[src/rtl/vend_fsm_param.sv]
// Parameterised vending controller: accumulates one-hot coins into credit, dispenses
// one product per request and returns any remainder as a one-cycle change strobe.
module vend_fsm_param #(
  parameter int NPROD    = 4,
  parameter int NCOIN    = 3,
  parameter int CREDIT_W = 6,
  parameter logic [NPROD*CREDIT_W-1:0] PRICES    = {6'd9, 6'd7, 6'd5, 6'd3},
  parameter logic [NCOIN*CREDIT_W-1:0] COIN_VALS = {6'd5, 6'd2, 6'd1}
) (
  input  logic                clk_i,
  input  logic                rst_ni,
  input  logic [NCOIN-1:0]    coin_i,
  input  logic [NPROD-1:0]    sel_i,
  input  logic                cancel_i,
  output logic [NPROD-1:0]    dispense_o,
  output logic [CREDIT_W-1:0] change_val_o,
  output logic                change_vld_o,
  output logic [CREDIT_W-1:0] credit_o,
  output logic                coin_rej_o,
  output logic [2:0]          status_o
);

  typedef enum logic [1:0] {IDLE, ACCUM, VEND, CHANGE} state_t;

  localparam int ERR = 2, SHORT = 1, OK = 0;

  state_t              state_q;
  logic [CREDIT_W-1:0] credit_q, change_val_q;
  logic [NPROD-1:0]    dispense_q;
  logic                change_vld_q, coin_rej_q;
  logic [2:0]          status_q;

  logic                coin_one, coin_any, sel_one, sel_any;
  logic [CREDIT_W-1:0] coin_val, price;
  logic [CREDIT_W:0]   sum;

  assign coin_any = |coin_i;
  assign sel_any  = |sel_i;
  assign coin_one = $onehot(coin_i);
  assign sel_one  = $onehot(sel_i);

  // One-hot selects make a masked OR equivalent to an indexed lookup.
  always_comb begin
    coin_val = '0;
    for (int i = 0; i < NCOIN; i++)
      if (coin_i[i]) coin_val = coin_val | COIN_VALS[i*CREDIT_W +: CREDIT_W];
    price = '0;
    for (int k = 0; k < NPROD; k++)
      if (sel_i[k]) price = price | PRICES[k*CREDIT_W +: CREDIT_W];
  end

  // Extra carry bit flags a coin that would overflow the credit register.
  assign sum = {1'b0, credit_q} + {1'b0, coin_val};

  always_ff @(posedge clk_i or negedge rst_ni) begin
    if (!rst_ni) begin
      state_q      <= IDLE;
      credit_q     <= '0;
      dispense_q   <= '0;
      change_val_q <= '0;
      change_vld_q <= 1'b0;
      coin_rej_q   <= 1'b0;
      status_q     <= '0;
    end else begin
      dispense_q   <= '0;
      change_val_q <= '0;
      change_vld_q <= 1'b0;
      coin_rej_q   <= 1'b0;
      status_q     <= '0;
      case (state_q)
        IDLE, ACCUM: begin
          if (cancel_i) begin
            coin_rej_q <= coin_any;
            if (state_q == ACCUM) begin
              state_q      <= CHANGE;
              change_vld_q <= 1'b1;
              change_val_q <= credit_q;
            end
          end else begin
            if (sel_any && !sel_one) status_q[ERR] <= 1'b1;
            if (coin_any && !coin_one) begin
              status_q[ERR] <= 1'b1;
              coin_rej_q    <= 1'b1;
            end
            if (sel_one) begin
              if (coin_any) coin_rej_q <= 1'b1;
              if (credit_q >= price) begin
                state_q       <= VEND;
                credit_q      <= credit_q - price;
                dispense_q    <= sel_i;
                status_q[OK]  <= 1'b1;
              end else begin
                status_q[SHORT] <= 1'b1;
              end
            end else if (coin_one) begin
              if (sum[CREDIT_W]) begin
                coin_rej_q <= 1'b1;
              end else begin
                credit_q <= sum[CREDIT_W-1:0];
                state_q  <= ACCUM;
              end
            end
          end
        end
        VEND: begin
          coin_rej_q <= coin_any;
          if (credit_q != '0) begin
            state_q      <= CHANGE;
            change_vld_q <= 1'b1;
            change_val_q <= credit_q;
          end else begin
            state_q <= IDLE;
          end
        end
        CHANGE: begin
          coin_rej_q <= coin_any;
          credit_q   <= '0;
          state_q    <= IDLE;
        end
        default: state_q <= IDLE;
      endcase
    end
  end

  assign dispense_o   = dispense_q;
  assign change_val_o = change_val_q;
  assign change_vld_o = change_vld_q;
  assign credit_o     = credit_q;
  assign coin_rej_o   = coin_rej_q;
  assign status_o     = status_q;

endmodule
[config.mk]
export PLATFORM = asap7
export DESIGN_NAME = vend_fsm_param
export DESIGN_NICKNAME = d
export VERILOG_FILES = /design/src/rtl/vend_fsm_param.sv
export SDC_FILE = /design/constraint.sdc
export NUM_CORES = 1
export LEC_CHECK = 0
export ABC_CLOCK_PERIOD_IN_PS = 750
export BUFFER_PORTS_ARGS = -buffer_cell BUFx2_ASAP7_75t_R
export CORE_MARGIN = 1
export CORE_UTILIZATION = 45
export CORNER = BC
export DETAILED_ROUTE_END_ITERATION = 10
export PLACE_DENSITY_LB_ADDON = 0.2
export SYNTH_ARGS = -nofsm -noshare
export SYNTH_HDL_FRONTEND = slang
export SYNTH_SLANG_ARGS = --single-unit
[constraint.sdc]
# times in ps, capacitances in fF
create_clock -name clk_i -period 750 [get_ports clk_i]
set_input_delay 37.5 -clock clk_i [delete_from_list [all_inputs] [get_ports clk_i]]
set_output_delay 37.5 -clock clk_i [all_outputs]
set_load 5 [all_outputs]
# Word level (Yosys, flattened, before mapping)
# Index checks and enable logic that the tools add are counted.
[classes]
muxes = 47
addsub = 7
n_eq_ne = 13
n_lt_le_gt_ge = 1
n_reduce_logical = 13
[op_table]
columns = ["cell", "n"]
rows = [
  ["6-bit two-way mux", 8],
  ["6-bit case mux with 2 select lines", 2],
  ["2-bit two-way mux", 10],
  ["4-bit two-way mux", 5],
  ["3-bit two-way mux", 5],
  ["1-bit two-way mux", 14],
  ["3-bit inequality test, second input constant", 4],
  ["4-bit inequality test, second input constant", 3],
  ["6-bit by 3-bit adder with 7-bit output", 1],
  ["1-bit by 1-bit adder with 2-bit output", 3],
  ["6-bit >= comparator", 1],
  ["2-bit case mux with 3 select lines", 1],
  ["6-bit nonzero test", 1],
  ["6-bit subtractor", 1],
  ["5-bit AND reduction", 1],
  ["2-bit by 1-bit == test with 1-bit output, second input constant", 2],
  ["2-bit == test, second input constant", 2],
  ["1-bit case mux with 2 select lines", 2],
  ["4-bit AND reduction", 1],
  ["2-bit OR reduction", 2],
  ["4-bit OR reduction", 1],
  ["2-bit by 2-bit adder with 3-bit output", 1],
  ["3-bit by 1-bit == test with 1-bit output, second input constant", 1],
  ["3-bit OR reduction", 1],
  ["6 further kinds", 8],
]
[word_totals]
wordCells = 88
out_inout_bits = 21
register_bits = 23

# Depth between registers and ports, before layout
# Gate-level depths: netlist (run 1).
[depth]
word_depth = 11
mapped_depth = 11
mapped_depth_nobuf = 9

# Least setup slack after synthesis (run 1)
# Ideal clock, no wire load.
[synth_timing]
kind = "in2reg"
start = "in sel_i[0]"
end = "reg credit_q[2], in the netlist credit_o[2]"
path_stages = 11
slack_ps = 472.8
t_arrival_ps = 261.7
path_cell_list = "BUFx6f > OR3x2 > OAI21x1 > FAx1 > OR3x1 > OA221x2 > OA21x2 > OA21x2 > BUFx6f > AO221x1 > OAI22x1"
[synth_between]
elab_chain_len = 9
[synth_lines]
columns = ["item", "line_no", "source"]
rows = [
  ["start: declaration", "13", "input logic [NPROD-1:0] sel_i,"],
  ["2-bit two-way mux", "49", "if (sel_i[k]) price = price | PRICES[k*CREDIT_W +: CREDIT_W];"],
  ["3-bit two-way mux (2 in series)", "49", ""],
  ["4-bit two-way mux", "49", ""],
  ["6-bit subtractor", "89", "credit_q <= credit_q - price;"],
  ["6-bit two-way mux", "87", "if (credit_q >= price) begin"],
  ["6-bit two-way mux", "85", "if (sel_one) begin"],
  ["6-bit two-way mux", "72", "if (cancel_i) begin"],
  ["6-bit case mux with 2 select lines", "70", "case (state_q)"],
  ["end signal: assignment", "89", ""],
  ["end signal: assignment", "99", "credit_q <= sum[CREDIT_W-1:0];"],
  ["end: declaration", "28", "logic [CREDIT_W-1:0] credit_q, change_val_q;"],
]
# Parallel ways exist; a longest one is shown, timed or not. The select of a mux whose other input is x is not followed.
# A chain may end at the register's enable or synchronous reset.

# Worst setup path after layout (run 1)
[layout_timing]
start = "reg credit_q[1], in the netlist credit_o[1]"
end = "reg credit_q[2], in the netlist credit_o[2]"
[layout_between]
elab_chain_len = 6
[layout_lines]
columns = ["item", "line_no", "source"]
rows = [
  ["6-bit by 3-bit adder with 7-bit output", "53", "assign sum = {1'b0, credit_q} + {1'b0, coin_val};"],
  ["6-bit two-way mux", "96", "if (sum[CREDIT_W]) begin"],
  ["6-bit two-way mux", "95", "end else if (coin_one) begin"],
  ["6-bit two-way mux", "85", ""],
  ["6-bit two-way mux", "72", ""],
  ["6-bit case mux with 2 select lines", "70", ""],
]
# Parallel ways exist; a longest one is shown, timed or not. The select of a mux whose other input is x is not followed.

==> run metrics, run 1 <==
status=finished clean; Yosys reg bits=23; routed len/inst=1.58 microns; hold_buf cts=0; Primary FF master, synth=DFFASRHQNx1; Placement Cell Area=28.2 sq um; clk root buf=BUFx2; first-pass GRT wire length=719 microns; Most Frequent Cell on Critical Path=OA21x2; clk buf depth=2; worst path required time=772 ps; Core Region=53.9 sq um; Pwr Total=0.289 mW; pwr dens=10100 nW/um^2; largest area contributor in the netlist=DFFASRHQNx1; final hold vios=0; Final Setup Violations=0; Die Ht=9.44 microns; site row count=27; Top Family by Delay on Critical Path=compound AO/OA/AOI/OAI gates; total leakage power=13.2 nW; via/cell ratio=6.25; clock skew=3.19 ps; largest net degree at the start of global routing=24; RSZ-0062 raised after global routing=no; worst skew pair latency=36 ps; Post CTS Setup Buffer Count=0; Largest stage delay, worst path=68 ps; share of cells above drive strength 1=37.9%; CTS buffer count=3; Setup crit start kind=flip-flop; Final period util=37.0%; Post-Route WL=431 microns; worst path cell trace=INVx2 -> FAx1 -> OR3x1 -> OA221x2 -> OA21x2 -> OA21x2 -> AO221x1 -> OAI22x1; CTS tree=built; Arr. time, crit path=300 ps; Ys Warns=1; clock sinks=23; GRT Residual Overflow=0; Synth top area share=35.0%; Worst Path Buf+Inv=1; Worst setup EP type=flip-flop; clock slew at reported path FFs=29 ps; final core occ=53.0%; post-synthesis sequential area ratio=35.0%; Crit Path Max Fanout=8; synth top area cells=DFFASRHQNx1 (35%), NOR2x1 (4.6%), OA21x2 (4.5%), INVx1 (4.2%), AO221x1 (4.1%); commonest non-fill, non-tap cells in the layout=BUFx2 (33), INVx1 (24), DFFASRHQNx1 (23), TIEHIx1 (23), NOR2x1 (13); syn_area_per_cell=0.141 sq um; Design Area, Final=28.6 sq um; number of DRC markers in iteration 0=43; worst vdd ir=1.72 mV; switch share=46.8%; DP HPWL=339 microns; post-synthesis cell count=177; die area=89.1 sq um; R2R depth=8; post-CTS sizing=0; DR DRC count=0; Int Power=0.154 mW; # diodes=0; mapped cell area=24.9 sq um; GP Congestion=0.496; I/O pins=31; Hold Path Class=in -> async; Slew Limit Fails=0; CTS H-tree depth=1; Initial Utilization=46.2%; layout overhead on the synthesized area=14.8%; Yosys cell types=44; Sw Pwr=0.135 mW; die width=9.44 microns; asr flop ratio synth=100%; fin crit period=278 ps; Clk pwr share=9.9%; Worst-Margin Slew=106 ps; final net count=232; GRT Overall Usage=6.21%; Port Buffers=30; Vias=1707; Stages on worst setup path=8; Setup CP Type=reg -> reg; Setup Total Neg Slack=0 ps; Max Fclk=3.60 GHz; Rel. slew slack=66.9%; drt pass-1 iters=2; Routed Antenna Nets=0; Flop pwr share=29.5%; Crit-path slowest cell=DFFASRHQNx1; Logic pwr share=60.6%; max cap viols=0; leading cell type in the layout, fill and taps excluded=BUFx2; vias in the first global route=1571
-- sequential cells by signal, summed over array words and instances, names as in the netlist --
signal	count
credit_o	6
change_val_o	6
dispense_o	4
coin_rej_o	1
status_o	3
state_q	2
change_vld_o	1
-- final cells by class --
class,instances,area (sq um)
repair buffers,30,2.19
well taps,54,1.57
inverters,27,1.27
multi-input cells,112,13.4
clock buffers,4,0.452
flip-flops and latches,23,8.72
fillers,292,25.3
tie cells,23,1.01
-- worst paths after layout --
kind	start	endpoint	slack (ps)
worst max register to register	credit_o[1]	credit_o[2]	472
min in group clk_i	cancel_i	status_o[1]	21
worst max-delay path	credit_o[1]	credit_o[2]	472
worst min-delay path	rst_ni	change_val_o[1]	6
max in group asynchronous	rst_ni	coin_rej_o	725
worst min register to register	credit_o[5]	change_val_o[5]	50
-- logic make-up (layout without fill, tap and decap cells) --
group                      count (synthesis)  count (layout)  share of synthesized area (%)
xor gates and xnor gates                   5               5                           3.28
adders and majority gates                  4               4                           2.69
DFF                                       23              23                           35.0
AOI/OAI and AO/OA                         56              56                           29.9
and+or+nand+nor                           47              47                           17.9
other                                      1              23                          0.176
buffers and inverters                     41              61                           11.1
-- power groups by stage --
stage / sequential [mW] / combinational [mW] / clock, mW
2_1_floorplan: 0.0708 / 0.175 / 0
4_1_cts: 0.0854 / 0.176 / 0.0287
3_5_place_dp: 0.0866 / 0.175 / 0
6_report: 0.0853 / 0.175 / 0.0287
5_1_grt: 0.0869 / 0.182 / 0.0300
3_3_place_gp: 0.0869 / 0.175 / 0
-- through the flow --
step / worst slack [ps] / std cells / hold WS, ps
6_report: 472 / 273 / 6.46
5_1_grt: 464 / 273 / 8.41
4_1_cts: 472 / 273 / 8.59
3_5_place_dp: 448 / 269 / 50.0
3_3_place_gp: 451 / 269 / 49.9
2_1_floorplan: 473 / 199 / 20.6
-- per-layer routing --
layer | routed length, microns | GRT usage [%] | part of all wire [%]
M2 | 171 | 14.7 | 40
M3 | 208 | 12.3 | 48
M4 | 38 | 1.76 | 8.8
M5 | 13 | 1.55 | 3.0
M6 | 0 | 0 | 0
M7 | 0 | 0 | 0
-- cell usage after synthesis, types with 2 or more instances --
cell type / n
INVx1: 24
DFFASRHQNx1: 23
NOR2x1: 13
OA21x2: 11
AND2x2: 8
AO221x1: 7
BUFx2: 6
BUFx6f: 6
OAI21x1: 6
AOI21x1: 5
NAND2x1: 5
OA211x2: 5
OR3x1: 5
AND3x1: 4
AO21x1: 4
OR2x2: 4
AO32x1: 3
AOI221x1: 3
BUFx3: 2
FAx1: 2
MAJx2: 2
NOR3x1: 2
OA31x2: 2
OA33x2: 2
OAI22x1: 2
XNOR2x2: 2
XOR2x2: 2
Note: power is estimated with default switching activity, not from simulation.
==> run 2: changes to the inputs <==
--- a/config.mk
+++ b/config.mk
@@ -5,7 +5,7 @@
 export SDC_FILE = /design/constraint.sdc
 export NUM_CORES = 1
 export LEC_CHECK = 0
-export ABC_CLOCK_PERIOD_IN_PS = 750
+export ABC_CLOCK_PERIOD_IN_PS = 290
 export BUFFER_PORTS_ARGS = -buffer_cell BUFx2_ASAP7_75t_R
 export CORE_MARGIN = 1
 export CORE_UTILIZATION = 45
==> constraint.sdc (replaced) <==
# times in ps, capacitances in fF
create_clock -name clk_i -period 290 [get_ports clk_i]
set_input_delay 14.5 -clock clk_i [delete_from_list [all_inputs] [get_ports clk_i]]
set_output_delay 14.5 -clock clk_i [all_outputs]
set_load 5 [all_outputs]
==> run metrics, run 2 (synthesis gave the netlist of run 1 again) <==
die width=9.44 microns; Setup CP Type=reg -> reg; post-CTS sizing=0; die area=89.1 sq um; CTS H-tree depth=1; Initial Utilization=46.2%; Max Fclk=3.98 GHz; Crit Path Max Fanout=8; Vias=1812; clk root buf=BUFx2; leading cell type in the layout, fill and taps excluded=BUFx2; GP Congestion=0.497; # diodes=0; max cap viols=0; clock sinks=23; drt pass-1 iters=2; Port Buffers=30; via/cell ratio=6.36; Design Area, Final=29.4 sq um; CTS tree=built; I/O pins=31; DP HPWL=366 microns; clk buf depth=2; worst path required time=312 ps; Final period util=86.6%; fillers=321; number of DRC markers in iteration 0=32; largest net degree at the start of global routing=24; Post-Route WL=461 microns; routed len/inst=1.62 microns; Core Region=53.9 sq um; DRT M2 WL=182 microns; WL M3=227 microns; Setup Total Neg Slack=0 ps; area of the multi-input gates=13.4 sq um; site row count=27; Arr. time, crit path=273 ps; fin crit period=251 ps; Die Ht=9.44 microns; Rel. slew slack=77.3%; total leakage power=13.7 nW; Worst setup EP type=flip-flop; Hold Path Class=in -> reg; first-pass GRT wire length=760 microns; Worst-Margin Slew=72.7 ps; Placement Cell Area=28.9 sq um; M4 WL=36 microns; worst skew pair latency=36 ps; status=finished clean; Post CTS Setup Buffer Count=0; CTS buffer count=3; Pwr Total=0.747 mW; clock skew=4.15 ps; vias in the first global route=1671; Final Setup Violations=0; final net count=244; GRT Overall Usage=6.74%; share of cells above drive strength 1=41.1%; Setup crit start kind=flip-flop; commonest non-fill, non-tap cells in the layout=BUFx2 (38), INVx1 (24), DFFASRHQNx1 (23), TIEHIx1 (23), NOR2x1 (13); FF/Latch Area=8.72 sq um; Routed Antenna Nets=0; DR top layer=M5; clock slew at reported path FFs=29 ps; final hold vios=0; pwr dens=25400 nW/um^2; Slew Limit Fails=0; DR DRC count=0; RSZ-0062 raised after global routing=no; GRT Residual Overflow=0; worst vdd ir=4.52 mV; layout overhead on the synthesized area=18.1%
[run 2: final cells by class]
cell class	instances	share of cell area [%]
tap	54	5.35
inverter	27	4.31
timing repair buffer	42	10.8
tie	23	3.42
clock buffer	4	0.991
sequential	23	29.6
multi-input combinational	112	45.5
[run 2: final timing paths]
check	cells past startpoint	slack, ps	from	to
max in group asynchronous	3	265	rst_ni	credit_o[0]
worst min-delay path	2	4	coin_i[1]	coin_rej_o
worst max-delay path	8	39	credit_o[0]	credit_o[5]
worst min register to register	1	50	credit_o[5]	change_val_o[5]
min in group asynchronous	3	9	rst_ni	status_o[0]
worst max register to register	8	39	credit_o[0]	credit_o[5]
[run 2: where the power goes]
| part | total, mW | switching, mW | internal (mW) |
|---|---|---|---|
| Sequential | 0.191 | 0.0364 | 0.155 |
| Combinational | 0.503 | 0.282 | 0.221 |
| Clock | 0.0535 | 0.0349 | 0.0185 |
[run 2: timing repair]
item                                    4_1_cts  5_1_grt
hold buffers                                  4        0
endpoints found under the setup margin        0        0
endpoints found under the hold margin        25        0
[run 2: layer usage]
metal / GRT usage, % / up-vias
M2: 15.6 / 1009
M1: - / 693
M7: 0 / -
M4: 1.48 / 20
M3: 13.7 / 90
M5: 1.98 / 0
M6: 0 / 0
[run 2: through the flow]
step,hold WS [ps],cells,setup slack (ps),util [%]
3_3_place_gp,27.4,277,25.2,53.5
2_1_floorplan,-2.40,199,19.7,-
3_5_place_dp,27.3,277,21.4,53.5
4_1_cts,4.93,285,40.2,54.6
6_report,3.98,285,38.8,54.6
5_1_grt,3.11,285,31.3,54.6
[run 2: critical path, cell delays in order, from the launching register on]
cell	delay [ps]
DFFASRHQNx1	53
OAI21x1	11
FAx1	29
OR3x1	29
OA221x2	31
OA21x2	15
OA21x2	26
AOI21x1	20
AO32x1	22
==> run 3: changes to the inputs <==
--- a/config.mk
+++ b/config.mk
@@ -5,7 +5,7 @@
 export SDC_FILE = /design/constraint.sdc
 export NUM_CORES = 1
 export LEC_CHECK = 0
-export ABC_CLOCK_PERIOD_IN_PS = 290
+export ABC_CLOCK_PERIOD_IN_PS = 220
 export BUFFER_PORTS_ARGS = -buffer_cell BUFx2_ASAP7_75t_R
 export CORE_MARGIN = 1
 export CORE_UTILIZATION = 45
==> constraint.sdc (replaced) <==
# times in ps, capacitances in fF
create_clock -name clk_i -period 220 [get_ports clk_i]
set_input_delay 11 -clock clk_i [delete_from_list [all_inputs] [get_ports clk_i]]
set_output_delay 11 -clock clk_i [all_outputs]
set_load 5 [all_outputs]
==> run metrics, run 3 (synthesis gave the netlist of run 1 again) <==
max cap viols=0; Core Region=53.9 sq um; Worst setup EP type=flip-flop; DP HPWL=370 microns; Largest stage delay, worst path=50 ps; clk buf depth=2; Critical R2R Launch=credit_o[0]; clk root buf=BUFx2; die area=89.1 sq um; Hold Path Class=in -> reg; Post-Route WL=469 microns; final net count=259; area of the multi-input gates=13.4 sq um; number of DRC markers in iteration 0=50; total leakage power=15.0 nW; Max Fclk=4.36 GHz; site row count=27; clock slew at reported path FFs=30 ps; Port Buffers=30; largest net degree at the start of global routing=24; layout overhead on the synthesized area=23.6%; routed len/inst=1.56 microns; worst vdd ir=5.67 mV; Setup CP Type=reg -> reg; GRT Residual Overflow=0; Most Frequent Cell on Critical Path=OA21x2; worst path cell trace=OAI21x1 -> FAx1 -> BUFx3 -> OA21x2 -> OA221x2 -> OA21x2 -> OA21x2 -> AOI21x1 -> BUFx3 -> AOI22x1; worst path required time=246 ps; Final Worst Setup Slack=-9.34 ps; Final Setup Violations=7; DP Worst Slack=-10.3 ps; placed cell count=291; Hold Crit Start=cancel_i; leading cell type in the layout, fill and taps excluded=BUFx2; I/O pins=31; Arr. time, crit path=255 ps; fillers=321; RSZ-0062 raised after global routing=yes; Setup crit start kind=flip-flop; GP Congestion=0.498; failing checks=setup timing; Rel. slew slack=76.0%; vias in the first global route=1721; GR Layer Usage M3=13.9%; Crit-path slowest cell=DFFASRHQNx1; CTS buffer count=3; # diodes=0; GRT Overall Usage=6.83%; DRT M2 WL=173 microns; pwr dens=34000 nW/um^2; first-pass GRT wire length=770 microns; final std cells w/o fill=300; Vias=1906; CTS tree=built; Pwr Total=1.05 mW; Die Ht=9.44 microns; drt pass-1 iters=3; Top Usage Layer GRT=M2; Worst-Margin Slew=76.9 ps; status=finished, violations left; M2 Track Usage GR=15.4%; Crit Path Max Fanout=7; worst skew pair latency=36 ps; via/cell ratio=6.35; CTS H-tree depth=1; final hold vios=0; Initial Utilization=46.2%; post-CTS sizing=0; final core occ=57.1%; FF/Latch Area=8.72 sq um; WL M3=228 microns; Slew Limit Fails=0; M4 WL=50 microns; critical path startpoint=credit_o[0]; share of cells above drive strength 1=44.7%; Setup Total Neg Slack=-42.9 ps; Routed Antenna Nets=0; clock sinks=23; Final period util=104%; M4 usage=1.57%; commonest non-fill, non-tap cells in the layout=BUFx2 (38), INVx1 (24), DFFASRHQNx1 (23), TIEHIx1 (23), BUFx3 (22); DR DRC count=0; fin crit period=229 ps; clock skew=3.55 ps; die width=9.44 microns
==> run 3: changes by cell type in the layout (fill, tap and decap cells not counted), sizes merged <==
cell  previous run  this run
BUF             46        61
==> run 3: final cells by class <==
type | instances | share of cell area [%]
Multi-Input combinational cell | 112 | 43.5
Sequential cell | 23 | 28.3
Timing Repair Buffer | 57 | 14.8
Tap cell | 54 | 5.11
Inverter | 27 | 4.12
Tie cell | 23 | 3.27
Clock buffer | 4 | 0.947
==> run 3: critical path: cells and delay by family, from the launching register on <==
kind	cells	cell delay, ps
buffers and inverters	2	37
adders and majority gates	1	21
DFF	1	50
AOI/OAI and AO/OA	7	109
==> run 3: what timing repair did <==
action,4_1_cts,5_1_grt
setup buffers,1,0
setup endpoints to repair,7,8
pin swaps,4,1
hold endpoints to repair,24,1
hold buffers,3,1
==> run 3: layer usage <==
layer | share of wire, % | vias to the layer above
M1 | - | 722
M2 | 37 | 1077
M3 | 49 | 89
M4 | 11 | 18
M5 | 3.6 | 0
M6 | 0 | 0
M7 | 0 | -
==> run 3: report_power, final <==
group | total, mW | internal [mW] | switching (mW)
registers | 0.243 | 0.204 | 0.0397
logic | 0.731 | 0.339 | 0.392
clock network | 0.0738 | 0.0245 | 0.0494
==> run 3: through the flow <==
step | cell area (sq um) | hold slack (ps)
6_report | 30.8 | 2.54
5_1_grt | 30.8 | 2.62
4_1_cts | 30.7 | 0.237
3_5_place_dp | 30.1 | 24.1
3_3_place_gp | 30.1 | 24.3
2_1_floorplan | 25.9 | -5.90
==> run 3: final timing paths <==
kind | to | slack [ps] | cells after the start
worst min-delay path | change_vld_o | 3 | 4
max in group asynchronous | status_o[2] | 198 | 3
min in group asynchronous | change_val_o[3] | 3 | 3
worst min register to register | change_val_o[5] | 51 | 2
worst max register to register | credit_o[3] | -9 | 10
worst max-delay path | credit_o[3] | -9 | 10
